===== src/rtl/mod_segment_switch_pkg.sv =====
// Shared types and constants for the modulation segment switch: the infinite-repeat
// marker, the settings record produced by the settings controller, and a helper.
package params;
  localparam logic [31:0] REP_INFINITE = 32'hFFFF_FFFF;
endpackage

package settings;
  typedef struct packed {
    logic        REQ_RD_SEGMENT;
    logic [14:0] CYCLE_0;
    logic [14:0] CYCLE_1;
    logic [31:0] REP;
  } mod_settings_t;
endpackage

package mod_segment_switch_pkg;
  localparam logic [31:0] REP_INFINITE = params::REP_INFINITE;

  typedef settings::mod_settings_t mod_settings_t;

  function automatic logic is_infinite(input logic [31:0] rep);
    return rep == REP_INFINITE;
  endfunction
endpackage


===== src/rtl/mod_segment_switch_if.sv =====
// Settings strobe, raw segment indices and switch outputs bundled as one bus.
// LOOP_CNT exists only when MOD_SEGMENT_SWITCH_STATUS_EN is defined.
interface mod_segment_switch_if #(
  parameter int IDX_W = 15
);
  import mod_segment_switch_pkg::*;

  logic                 UPDATE_SETTINGS;
  mod_settings_t        MOD_SETTINGS;
  logic [IDX_W-1:0]     IDX_0;
  logic [IDX_W-1:0]     IDX_1;
  logic                 SEGMENT;
  logic [IDX_W-1:0]     IDX;
  logic                 STOP;
`ifdef MOD_SEGMENT_SWITCH_STATUS_EN
  logic [31:0]          LOOP_CNT;
`endif

  modport master (
    output UPDATE_SETTINGS, MOD_SETTINGS, IDX_0, IDX_1,
    input  SEGMENT, IDX, STOP
`ifdef MOD_SEGMENT_SWITCH_STATUS_EN
    , input LOOP_CNT
`endif
  );

  modport slave (
    input  UPDATE_SETTINGS, MOD_SETTINGS, IDX_0, IDX_1,
    output SEGMENT, IDX, STOP
`ifdef MOD_SEGMENT_SWITCH_STATUS_EN
    , output LOOP_CNT
`endif
  );
endinterface


===== src/rtl/mod_segment_switch_idx_wrap_detect.sv =====
// Flags the cycle in which a free-running index falls below its previous value.
module idx_wrap_detect #(
  parameter int IDX_W = 15
) (
  input  logic             CLK,
  input  logic             RST,
  input  logic [IDX_W-1:0] idx,
  output logic             wrap
);
  logic [IDX_W-1:0] prev_reg;

  always_ff @(posedge CLK) begin
    if (RST) prev_reg <= '0;
    else     prev_reg <= idx;
  end

  assign wrap = (idx < prev_reg);
endmodule


===== src/rtl/mod_segment_switch.sv =====
// Chooses the modulation segment feeding the memory read and stops finite sequences.
// Define MOD_SEGMENT_SWITCH_STATUS_EN to expose the loop counter as LOOP_CNT.
module mod_segment_switch
  import mod_segment_switch_pkg::*;
#(
  parameter int IDX_W = 15
) (
  input  logic                CLK,
  input  logic                RST,
  mod_segment_switch_if.slave bus
);
  localparam logic [1:0] ST_INFINITE   = 2'd0;
  localparam logic [1:0] ST_WAIT_START = 2'd1;
  localparam logic [1:0] ST_FINITE     = 2'd2;
  localparam logic [1:0] ST_STOPPED    = 2'd3;

  logic [1:0]       state_reg, state_next;
  logic             segment_reg, segment_next;
  logic             stop_reg, stop_next;
  logic [IDX_W-1:0] idx_reg, idx_next;
  logic [31:0]      loop_cnt_reg, loop_cnt_next;
  logic             switch_pend_reg, switch_pend_next;
  logic             req_seg_reg;
  logic [31:0]      req_rep_reg;
  logic [IDX_W-1:0] cycle_q_reg [2];
  logic [IDX_W-1:0] raw_idx [2];
  logic [1:0]       wrap;

  assign raw_idx[0] = bus.IDX_0;
  assign raw_idx[1] = bus.IDX_1;

  generate
    for (genvar gi = 0; gi < 2; gi++) begin : g_wrap
      idx_wrap_detect #(.IDX_W(IDX_W)) u_wrap (
        .CLK  (CLK),
        .RST  (RST),
        .idx  (raw_idx[gi]),
        .wrap (wrap[gi])
      );
    end
  endgenerate

  always_comb begin
    state_next       = state_reg;
    segment_next     = segment_reg;
    stop_next        = stop_reg;
    loop_cnt_next    = loop_cnt_reg;
    switch_pend_next = 1'b0;

    // A new request always takes priority over a wrap seen in the same cycle.
    if (bus.UPDATE_SETTINGS) begin
      if (is_infinite(bus.MOD_SETTINGS.REP)) begin
        state_next       = ST_INFINITE;
        stop_next        = 1'b0;
        switch_pend_next = 1'b1;
      end else begin
        state_next = ST_WAIT_START;
      end
    end else begin
      if (switch_pend_reg) segment_next = req_seg_reg;
      case (state_reg)
        ST_WAIT_START: begin
          if (wrap[segment_reg]) begin
            segment_next  = req_seg_reg;
            loop_cnt_next = 32'd0;
            stop_next     = 1'b0;
            state_next    = ST_FINITE;
          end
        end
        ST_FINITE: begin
          if (wrap[segment_reg]) begin
            if (loop_cnt_reg == req_rep_reg) begin
              state_next = ST_STOPPED;
              stop_next  = 1'b1;
            end else begin
              loop_cnt_next = loop_cnt_reg + 32'd1;
            end
          end
        end
        default: ;
      endcase
    end

    // Parking on the last sample keeps the intensity path on a stable value.
    if (state_next == ST_STOPPED) idx_next = cycle_q_reg[segment_reg];
    else                          idx_next = raw_idx[segment_reg];
  end

  always_ff @(posedge CLK) begin
    if (RST) begin
      state_reg       <= ST_INFINITE;
      segment_reg     <= 1'b0;
      stop_reg        <= 1'b0;
      idx_reg         <= '0;
      loop_cnt_reg    <= 32'd0;
      switch_pend_reg <= 1'b0;
      req_seg_reg     <= 1'b0;
      req_rep_reg     <= 32'd0;
      cycle_q_reg[0]  <= '0;
      cycle_q_reg[1]  <= '0;
    end else begin
      state_reg       <= state_next;
      segment_reg     <= segment_next;
      stop_reg        <= stop_next;
      idx_reg         <= idx_next;
      loop_cnt_reg    <= loop_cnt_next;
      switch_pend_reg <= switch_pend_next;
      if (bus.UPDATE_SETTINGS) begin
        req_seg_reg    <= bus.MOD_SETTINGS.REQ_RD_SEGMENT;
        req_rep_reg    <= bus.MOD_SETTINGS.REP;
        cycle_q_reg[0] <= IDX_W'(bus.MOD_SETTINGS.CYCLE_0);
        cycle_q_reg[1] <= IDX_W'(bus.MOD_SETTINGS.CYCLE_1);
      end
    end
  end

  assign bus.SEGMENT = segment_reg;
  assign bus.IDX     = idx_reg;
  assign bus.STOP    = stop_reg;
`ifdef MOD_SEGMENT_SWITCH_STATUS_EN
  assign bus.LOOP_CNT = loop_cnt_reg;
`endif
endmodule


===== src/flat_wrapper.sv =====
// flat-port wrapper written by rule: the top's interface ports become plain ports
module mod_segment_switch_flat import mod_segment_switch_pkg::*;
#(
  parameter int IDX_W = 15
)
  (CLK, RST, bus_UPDATE_SETTINGS, bus_MOD_SETTINGS, bus_IDX_0, bus_IDX_1, bus_SEGMENT, bus_IDX, bus_STOP);
  mod_segment_switch_if #(.IDX_W(IDX_W)) bus_i ();
  input  logic CLK;
  input  logic RST;
  input wire logic [$bits(bus_i.UPDATE_SETTINGS)-1:0] bus_UPDATE_SETTINGS;
  input wire logic [$bits(bus_i.MOD_SETTINGS)-1:0] bus_MOD_SETTINGS;
  input wire logic [$bits(bus_i.IDX_0)-1:0] bus_IDX_0;
  input wire logic [$bits(bus_i.IDX_1)-1:0] bus_IDX_1;
  output wire logic [$bits(bus_i.SEGMENT)-1:0] bus_SEGMENT;
  output wire logic [$bits(bus_i.IDX)-1:0] bus_IDX;
  output wire logic [$bits(bus_i.STOP)-1:0] bus_STOP;
  assign bus_i.UPDATE_SETTINGS = bus_UPDATE_SETTINGS;
  assign bus_i.MOD_SETTINGS = bus_MOD_SETTINGS;
  assign bus_i.IDX_0 = bus_IDX_0;
  assign bus_i.IDX_1 = bus_IDX_1;
  assign bus_SEGMENT = bus_i.SEGMENT;
  assign bus_IDX = bus_i.IDX;
  assign bus_STOP = bus_i.STOP;
  mod_segment_switch #(.IDX_W(IDX_W)) u_core (.CLK(CLK), .RST(RST), .bus(bus_i));
endmodule

===== config.mk =====
export PLATFORM = asap7
export DESIGN_NAME = mod_segment_switch_flat
export DESIGN_NICKNAME = d
export VERILOG_FILES = /design/src/rtl/mod_segment_switch_pkg.sv /design/src/rtl/mod_segment_switch_if.sv /design/src/rtl/mod_segment_switch_idx_wrap_detect.sv /design/src/rtl/mod_segment_switch.sv /design/src/flat_wrapper.sv
export SDC_FILE = /design/constraint.sdc
export NUM_CORES = 1
export LEC_CHECK = 0
export ABC_AREA = 1
export BUFFER_PORTS_ARGS = -buffer_cell BUFx2_ASAP7_75t_R
export CAP_MARGIN = 10
export CORE_ASPECT_RATIO = 1.25
export CORE_MARGIN = 1
export CORE_UTILIZATION = 30
export CORNER = TC
export DETAILED_ROUTE_END_ITERATION = 7
export REMOVE_ABC_BUFFERS = 1
export SLEW_MARGIN = 20
export SYNTH_ARGS = -nofsm -noshare
export SYNTH_HDL_FRONTEND = slang
export SYNTH_SLANG_ARGS = --single-unit

===== constraint.sdc =====
# times in ps, capacitances in fF
create_clock -name CLK -period 700 [get_ports CLK]
set_input_delay 140 -clock CLK [delete_from_list [all_inputs] [get_ports CLK]]
set_output_delay 140 -clock CLK [all_outputs]
set_load 1 [all_outputs]

==> results of run 1 <==
[worst paths after layout]
path	from	to	slack, ps	cells after the start
min	u_core.cycle_q_reg[0][7]	u_core.cycle_q_reg[0][7]	66	2
max reg2reg	u_core.bus.SEGMENT	u_core.loop_cnt_reg[18]	172	12
max	u_core.bus.SEGMENT	u_core.loop_cnt_reg[18]	172	12
min reg2reg	u_core.cycle_q_reg[0][7]	u_core.cycle_q_reg[0][7]	66	2
[metrics by stage]
step | instance area [um2] | utilization | setup slack [ps] | instances
after floorplan | 115 | - | 123 | 869
after global placement | 129 | 0.328 | 169 | 1153
after detailed placement | 129 | 0.328 | 163 | 1153
after CTS | 136 | 0.347 | 171 | 1184
after global routing | 137 | 0.348 | 146 | 1186
final | 137 | 0.348 | 172 | 1186
[power groups by stage]
stage               registers [uW]  logic (uW)  clock network (uW)
floorplan                      273        58.7                   0
global placement               274        84.5                   0
detailed placement             274        84.9                   0
CTS                            267        85.2                 327
global route                   268        89.3                 335
finish                         267        84.2                 322
[per-layer routing]
metal  global-route usage  share of wire
M7                      0              0
M6                      0              0
M5                 0.0213          0.036
M4                 0.0196          0.064
M3                  0.124           0.49
M2                  0.133           0.41
[synth_stat cells (3+ instances only)]
| cell | number |
|---|---|
| DFFHQNx1 | 146 |
| INVx1 | 124 |
| NAND2x1 | 80 |
| NOR2x1 | 74 |
| AO22x1 | 65 |
| AOI21x1 | 65 |
| AND2x2 | 58 |
| XOR2x2 | 57 |
| AO21x1 | 43 |
| NAND3x1 | 36 |
| BUFx2 | 32 |
| OAI21x1 | 28 |
| AND3x1 | 19 |
| AND4x1 | 14 |
| OA21x2 | 9 |
| OR2x2 | 9 |
| NOR3x1 | 7 |
| BUFx6f | 5 |
| NOR2x2 | 5 |
| BUFx3 | 4 |
| XNOR2x2 | 4 |
| AND5x1 | 3 |
| OAI22x1 | 3 |
[cells by family (layout without fill, tap and decap cells)]
family,count (synthesis),in the layout,synth area share
and+or+nand+nor,312,312,0.264
AOI/OAI and AO/OA,217,217,0.211
buffers and inverters,172,282,0.0808
DFF,146,146,0.357
xor gates and xnor gates,63,63,0.0850
adders and majority gates,2,2,0.00220
[layout make-up]
cell class                 instances  area [um2]  share of cell area
timing repair buffer             122        9.16              0.0669
clock buffer                      27        7.06              0.0516
multi-input combinational        594        67.0               0.490
clock inverter                     4       0.350             0.00256
tap                              164        4.78              0.0350
sequential                       146        42.6               0.311
inverter                         129        5.85              0.0427
[worst reg2reg max path, stage delays in order, from the launching register on]
cell	delay [ps]
DFFHQNx1	115
INVx4	47
AO21x1	36
NOR2x1	15
OAI21x1	14
NOR2x1	14
NAND2x1	15
OAI21x1	33
INVx3	18
NOR2x2	58
INVx2	93
NAND2x1	42
AOI21x1	15
[placed cells by master, fill, tap and decap left out, types with 2 or more instances in the layout]
cell type and instances:
MAJx2 2, BUFx2 112, NAND3x1 36, INVx3 3
OR2x2 9, BUFx3 8, BUFx4f 6, BUFx6f 2
NOR3x1 7, AND5x1 3, XOR2x2 57, INVx2 2
BUFx16f 16, DFFHQNx1 146, NOR2x1 74, INVx1 124
BUFx10 3, AOI211x1 2, AND3x1 19, XOR2x1 2
AO22x1 65, OR3x1 2, OAI22x1 3, NOR2x2 5
INVx5 2, XNOR2x2 4, OA21x2 9, AO21x1 43
OAI21x1 28, NAND2x1 80, AND4x1 14, AND2x2 58
AOI21x1 65
==> results by group, run 1 <==
Logic synthesis
  • Gate count after technology mapping: 912
  • Synthesized area: 119 um2
  • Post-synthesis cell type count: 40
  • Main area contributors after synthesis: DFFHQNx1 (36%), XOR2x2 (7.7%), AO22x1 (7.2%)
  • Post-synthesis sequential area ratio: 0.357
  • Main synth FF type: DFFHQNx1
  • Yosys top cell area share: 0.357
  • Warnings from Yosys: 1
  • Flops & latches, synth: 146
  • Synth async-reset ratio: 0
  • Avg Cell Area, Syn: 0.131 um2
  • Leading area contributor after synthesis: DFFHQNx1

Worst setup path
  • CP Capture Type: register
  • Worst endpoint required time: 764 ps
  • Slowest-stage cell, CP: DFFHQNx1
  • Crit Path Class: reg -> reg
  • Critical path, cell by cell: INVx4, AO21x1, NOR2x1, OAI21x1, NOR2x1, NAND2x1, OAI21x1, INVx3, NOR2x2, INVx2, NAND2x1, AOI21x1
  • Startpoint type of the worst setup path: register
  • CP Max Fanout: 24
  • Critical path buffer and inverter count: 3
  • Crit-path leading delay family: buffers and inverters
  • CP max stage delay: 115 ps
  • Critical Path AT: 592 ps

Clock network
  • CTS buffer count: 17
  • Worst-skew pair later-pin latency: 80 ps
  • Clock sink count: 146
  • Root Driver: BUFx8
  • Post-cts resize count: 0
  • Setup repair bufs after CTS: 0
  • CTS tree: done
  • Max clock buf depth: 2
  • CTS HTree Levels: 4
  • Hold buffers post-CTS: 0
  • Reg clk slew, reported paths: 12 ps

Finish
  • Share of cells above drive strength 1: 0.300
  • # fillers: 1874
  • Ant diodes: 0
  • Nets: 1106
  • Layout Area Growth over Synthesis: 14.7%

STA
  • Clk_skew: 7.48 ps
  • Least-Margin Pin Slew: 208 ps
  • Max-slew headroom: 0.350
  • Tcrit/Tclk final: 0.754
  • Final Hold Viols: 0
  • Max Clock Freq: 1900 MHz
  • RSZ-0062 raised after global routing: no
  • Hold slack: 66.3 ps
  • Max Transition Viols Final: 0
  • Post-route setup TNS: 0 ps
  • Crit path time final: 528 ps
  • Final setup viols: 0

Power
  • Worst IR Drop VDD: 0.00217 V
  • Switching share of power: 0.243
  • Total power: 674 uW
  • Sw Pwr: 164 uW
  • Comb power frac: 0.125
  • Clock power share: 0.478
  • P_int: 510 uW
  • Flop pwr share: 0.397
  • Power per cell area: 4930 nW/um2
  • Leak: 0.112 uW

Floorplanning
  • I/O pin cnt: 113
  • Die X: 19.8 um
  • Die ar.: 482 um2
  • Core Rows: 82
  • Core area: 393 um2
  • Starting density of the core: 0.303
  • Die Ht: 24.3 um

Detailed routing
  • Total vias in the final route: 7432
  • Final Routed Wirelength: 2350 um
  • M2 wire length: 968 um
  • DR WL M4: 149 um
  • Routed WL per cell: 1.98 um
  • # DRC: 0
  • Drt pass-1 iters: 2
  • DR WL M3: 1140 um
  • Antenna viol nets, final: 0
  • DR vias/cell: 6.27
  • Detailed Route Iter0 Violations: 128

Global routing
  • Number of global-route vias before repair: 7371
  • Largest net degree at the start of global routing: 47
  • GRT Overall Usage: 0.0610
  • GRT overflow: 0
  • First-pass GRT wire length: 3680 um

Job
  • Maxcap violations: 0

Hold path
  • Worst Hold Class: reg -> reg

Run status
  • Status: finished clean

Place
  • HPWL Detailed: 1780 um
  • GP Congestion: 0.552
  • PortBufs: 112
Note: power is estimated with default switching activity, not from simulation.
==> run 2: changes to the inputs <==
Clock period 700 ps to 450 ps, I/O delays scaled along.
==> run 2 against run 1 <==
Net effect: core utilization barely moved; global-route usage decreased by 0.092 points; maximum frequency grew 35%; cell count increased by 0.42%; clock power rose by 51%; sequential cell count stayed put; via count up 1.5%; largest cell class unchanged; wire length shrank 0.94%; combinational power is 57% higher; die area is the same.
==> results by group, run 2 (synthesis gave the netlist of run 1 again) <==
Worst setup path
  • CP Max Fanout: 14
  • Startpoint type of the worst setup path: register
  • Worst R2R Setup Slack: 59 ps
  • Crit Path Class: reg -> reg
  • Worst endpoint required time: 506 ps
  • Critical Path AT: 448 ps
  • Worst r2r dst: u_core.bus.IDX[2]
  • R2R cell count: 13
  • CP Capture Type: register
  • Worst R2R Start: u_core.bus.SEGMENT

Clock network
  • Reg clk slew, reported paths: 13 ps
  • Setup repair bufs after CTS: 0
  • CTS HTree Levels: 4
  • Hold buffers post-CTS: 0
  • Post-cts resize count: 0
  • Root Driver: BUFx8
  • CTS buffer count: 17
  • CTS tree: done
  • Worst-skew pair later-pin latency: 79 ps
  • Clock sink count: 146
  • Max clock buf depth: 2

Floorplanning
  • Die ar.: 482 um2
  • Starting density of the core: 0.303
  • I/O pin cnt: 113
  • Die Ht: 24.3 um
  • Die X: 19.8 um
  • Core area: 393 um2
  • Core Rows: 82

Detailed routing
  • Total vias in the final route: 7540
  • # DRC: 0
  • Final Routed Wirelength: 2320 um
  • Detailed Route Iter0 Violations: 115
  • DR vias/cell: 6.33
  • Routed WL per cell: 1.95 um
  • Drt pass-1 iters: 4
  • Antenna viol nets, final: 0

Place
  • GP Congestion: 0.530
  • HPWL Detailed: 1790 um
  • PortBufs: 112
  • DP Worst Slack: 40.2 ps
  • Placed Area: 130 um2

Finish
  • Nets: 1110
  • # fillers: 1862
  • Share of cells above drive strength 1: 0.304
  • Ant diodes: 0
  • Commonest non-fill, non-tap cells in the layout: DFFHQNx1 (146), INVx1 (124), BUFx2 (114), NAND2x1 (80), NOR2x1 (74)
  • Commonest non-fill, non-tap cell in the layout: DFFHQNx1
  • Layout Area Growth over Synthesis: 14.9%
  • Final Instance Area: 137 um2

STA
  • Final Hold Viols: 0
  • Max-slew headroom: 0.495
  • Least-Margin Pin Slew: 162 ps
  • Tcrit/Tclk final: 0.869
  • Max Transition Viols Final: 0
  • Final setup viols: 0
  • Crit path time final: 391 ps
  • Post-route setup TNS: 0 ps
  • Max Clock Freq: 2560 MHz
  • Final worst slack: 58.8 ps
  • Clk_skew: 6.40 ps
  • RSZ-0062 raised after global routing: no
  • Hold slack: 31.8 ps

Global routing
  • Number of global-route vias before repair: 7249
  • First-pass GRT wire length: 3640 um
  • GRT Overall Usage: 0.0601
  • GRT overflow: 0
  • Largest net degree at the start of global routing: 41

Run status
  • Status: finished clean

Hold path
  • Worst Hold Class: in -> reg
  • Startpoint of the worst hold path: bus_MOD_SETTINGS[35]
  • Hold EP: u_core.cycle_q_reg[1][3]
  • Hold Path Cell Cnt: 2

Power
  • Power per cell area: 7540 nW/um2
  • Leak: 0.112 uW
  • Worst IR Drop VDD: 0.00347 V

Job
  • Maxcap violations: 0
[run 2: per-layer routing]
metal,wire (um),up-vias,global-route usage,share of wire
M4,134,68,0.0170,0.058
M3,1130,236,0.122,0.49
M7,0,-,0,0
M5,87,0,0.0204,0.037
M6,0,0,0,0
M1,-,3171,-,-
M2,971,4065,0.134,0.42
[run 2: how the worst max path moves through the flow]
stage / start / end / cells after the start
after detailed placement: bus_IDX_0[14] / u_core.bus.IDX[2] / 12
after CTS: u_core.bus.SEGMENT / u_core.bus.IDX[2] / 13
after global routing: u_core.bus.SEGMENT / u_core.bus.IDX[6] / 13
after global placement: bus_IDX_0[14] / u_core.bus.IDX[0] / 12
final: u_core.bus.SEGMENT / u_core.bus.IDX[2] / 13
after floorplan: u_core.state_reg[0] / u_core.loop_cnt_reg[2] / 9
[run 2: where the power goes]
part	leakage [uW]	total [uW]	internal, uW	switching [uW]
clock	0.0108	485	313	172
sequential	0.0328	415	404	11.0
combinational	0.0688	132	60.9	71.5
total	0.112	1030	778	255
[run 2: cell type report]
type	count	area [um2]	share of cell area
Timing Repair Buffer	126	9.56	0.0698
Inverter	129	5.85	0.0427
Clock buffer	27	6.74	0.0492
Multi-Input combinational cell	594	67.0	0.489
Sequential cell	146	42.6	0.311
Tap cell	164	4.78	0.0349
Clock inverter	5	0.423	0.00309
[run 2: worst max-delay path: stages, from the launching register on]
cell      delay (ps)
DFFHQNx1          73
BUFx3             41
AOI21x1           17
INVx1             11
NOR2x1            14
OAI21x1           15
AOI21x1           17
OAI21x1           17
OAI21x1           21
INVx3             17
OAI21x1           42
BUFx6f            41
NAND3x1           16
AOI21x1           16
[run 2: metrics by stage]
stage	util	std cells	power [uW]
finish	0.348	1191	1030
CTS	0.348	1191	1040
floorplan	-	869	516
detailed placement	0.330	1159	559
global route	0.348	1191	1060
global placement	0.330	1159	559
==> run 3: changes to the inputs <==
Settings changed: CELL_PAD_IN_SITES_DETAIL_PLACEMENT set to 1, CELL_PAD_IN_SITES_GLOBAL_PLACEMENT set to 2, PLACE_DENSITY_LB_ADDON set to 0.1.
==> run 3 against run 2 <==
Net effect: die area unchanged; largest power group unchanged; count of clock-buffer cells in the layout down 2; sequential power barely moved; worst setup slack better by 12 ps.
==> results by group, run 3 (synthesis gave the netlist of run 1 again) <==
STA
  • Crit path time final: 380 ps
  • Clk_skew: 7.20 ps
  • Final worst slack: 70.4 ps
  • Least-Margin Pin Slew: 147 ps
  • Max-slew headroom: 0.541
  • Max Transition Viols Final: 0
  • Final Hold Viols: 0
  • Final setup viols: 0
  • Hold slack: 29.2 ps
  • Max Clock Freq: 2630 MHz
  • Tcrit/Tclk final: 0.844
  • RSZ-0062 raised after global routing: no

Place
  • GP Congestion: 0.529
  • HPWL Detailed: 2030 um
  • PortBufs: 112
  • Placed Area: 130 um2
  • DP Worst Slack: 49.4 ps

Clock network
  • Max clock buf depth: 2
  • Root Driver: BUFx8
  • Setup repair bufs after CTS: 0
  • CTS HTree Levels: 4
  • CTS buffer count: 17
  • Reg clk slew, reported paths: 13 ps
  • Clock sink count: 146
  • CTS tree: done
  • Post-cts resize count: 0
  • Hold buffers post-CTS: 0
  • Worst-skew pair later-pin latency: 81 ps

Power
  • Clock power share: 0.475
  • Sw Pwr: 260 uW
  • Worst IR Drop VDD: 0.00334 V
  • Comb power frac: 0.128
  • Switching share of power: 0.248
  • P_int: 787 uW
  • Flop pwr share: 0.398
  • Power per cell area: 7630 nW/um2
  • Leak: 0.113 uW

Worst setup path
  • Critical Path AT: 447 ps
  • CP Max Fanout: 40
  • CP max stage delay: 96 ps
  • Crit-path leading delay family: simple AND/OR/NAND/NOR gates
  • Critical path buffer and inverter count: 3
  • CP Depth: 12
  • Startpoint type of the worst setup path: register
  • Crit Path Class: reg -> reg
  • Worst endpoint required time: 517 ps
  • R2R cell count: 12
  • CP Capture Type: register
  • Slowest-stage cell, CP: DFFHQNx1
  • Critical path, cell by cell: INVx4, AO21x1, NOR2x1, OAI21x1, NOR2x1, NAND2x1, OAI21x1, INVx3, NOR2x2, BUFx6f, AND2x2, NOR3x1

Finish
  • Ant diodes: 0
  • Nets: 1110
  • Share of cells above drive strength 1: 0.302
  • Commonest non-fill, non-tap cells in the layout: DFFHQNx1 (146), INVx1 (124), BUFx2 (112), NAND2x1 (80), NOR2x1 (74)
  • Layout Area Growth over Synthesis: 15.0%
  • # fillers: 2259
  • Commonest non-fill, non-tap cell in the layout: DFFHQNx1
  • Final Instance Area: 137 um2

Floorplanning
  • Die X: 19.8 um
  • Core area: 393 um2
  • I/O pin cnt: 113
  • Starting density of the core: 0.303
  • Die Ht: 24.3 um
  • Die ar.: 482 um2
  • Core Rows: 82

Hold path
  • Worst Hold Class: in -> reg
  • Hold Path Cell Cnt: 2

Detailed routing
  • Final Routed Wirelength: 2710 um
  • Antenna viol nets, final: 0
  • DR vias/cell: 6.37
  • Total vias in the final route: 7574
  • Drt pass-1 iters: 4
  • Detailed Route Iter0 Violations: 124
  • Routed WL per cell: 2.28 um
  • # DRC: 0

Global routing
  • Largest net degree at the start of global routing: 44
  • GRT overflow: 0
  • Number of global-route vias before repair: 7596
  • First-pass GRT wire length: 4180 um
  • GRT Overall Usage: 0.0714

Job
  • Maxcap violations: 0

Run status
  • Status: finished clean
## run 3: changes by cell type in the layout (fill, tap and decap cells not counted), sizes merged
cell,delta
BUF,-2
## run 3: cell type report
cell class                 instances  area, um2  share of cell area
clock buffer                      25       6.82              0.0498
clock inverter                     5      0.423             0.00308
inverter                         129       5.85              0.0426
multi-input combinational        594       67.0               0.489
sequential                       146       42.6               0.310
tap                              164       4.78              0.0349
timing repair buffer             126       9.68              0.0706
## run 3: power by group through the flow
stage	sequential [uW]	combinational, uW	clock [uW]
after floorplan	425	91.3	0
after global placement	426	136	0
after detailed placement	426	136	0
after CTS	416	137	507
after global routing	417	143	521
final	416	133	497
## run 3: final timing paths
check / from / to / slack [ps]
max reg2reg: u_core.bus.SEGMENT / u_core.loop_cnt_reg[4] / 70
max: u_core.bus.SEGMENT / u_core.loop_cnt_reg[4] / 70
min reg2reg: u_core.cycle_q_reg[0][13] / u_core.cycle_q_reg[0][13] / 66
min: bus_MOD_SETTINGS[41] / u_core.cycle_q_reg[1][9] / 29
## run 3: metal layers
| metal | GRT usage | wire length, um | vias to the layer above |
|---|---|---|---|
| M1 | - | - | 3172 |
| M2 | 0.150 | 1090 | 4133 |
| M3 | 0.154 | 1410 | 193 |
| M4 | 0.0170 | 105 | 76 |
| M5 | 0.0248 | 100 | 0 |
| M6 | 0 | 0 | 0 |
| M7 | 0 | 0 | - |
## run 3: stage by stage
step | total power, uW | setup TNS, ps | std cells | utilization
floorplan | 516 | -3336 | 869 | -
global placement | 563 | 0 | 1159 | 0.330
detailed placement | 563 | 0 | 1159 | 0.330
CTS | 1060 | 0 | 1189 | 0.349
global route | 1080 | 0 | 1189 | 0.349
finish | 1050 | 0 | 1189 | 0.349
## run 3: worst reg2reg max path, stage by stage, from the launching register on
cell	delay, ps
DFFHQNx1	96
INVx4	18
AO21x1	26
NOR2x1	13
OAI21x1	13
NOR2x1	14
NAND2x1	15
OAI21x1	33
INVx3	18
NOR2x2	16
BUFx6f	47
AND2x2	47
NOR3x1	13
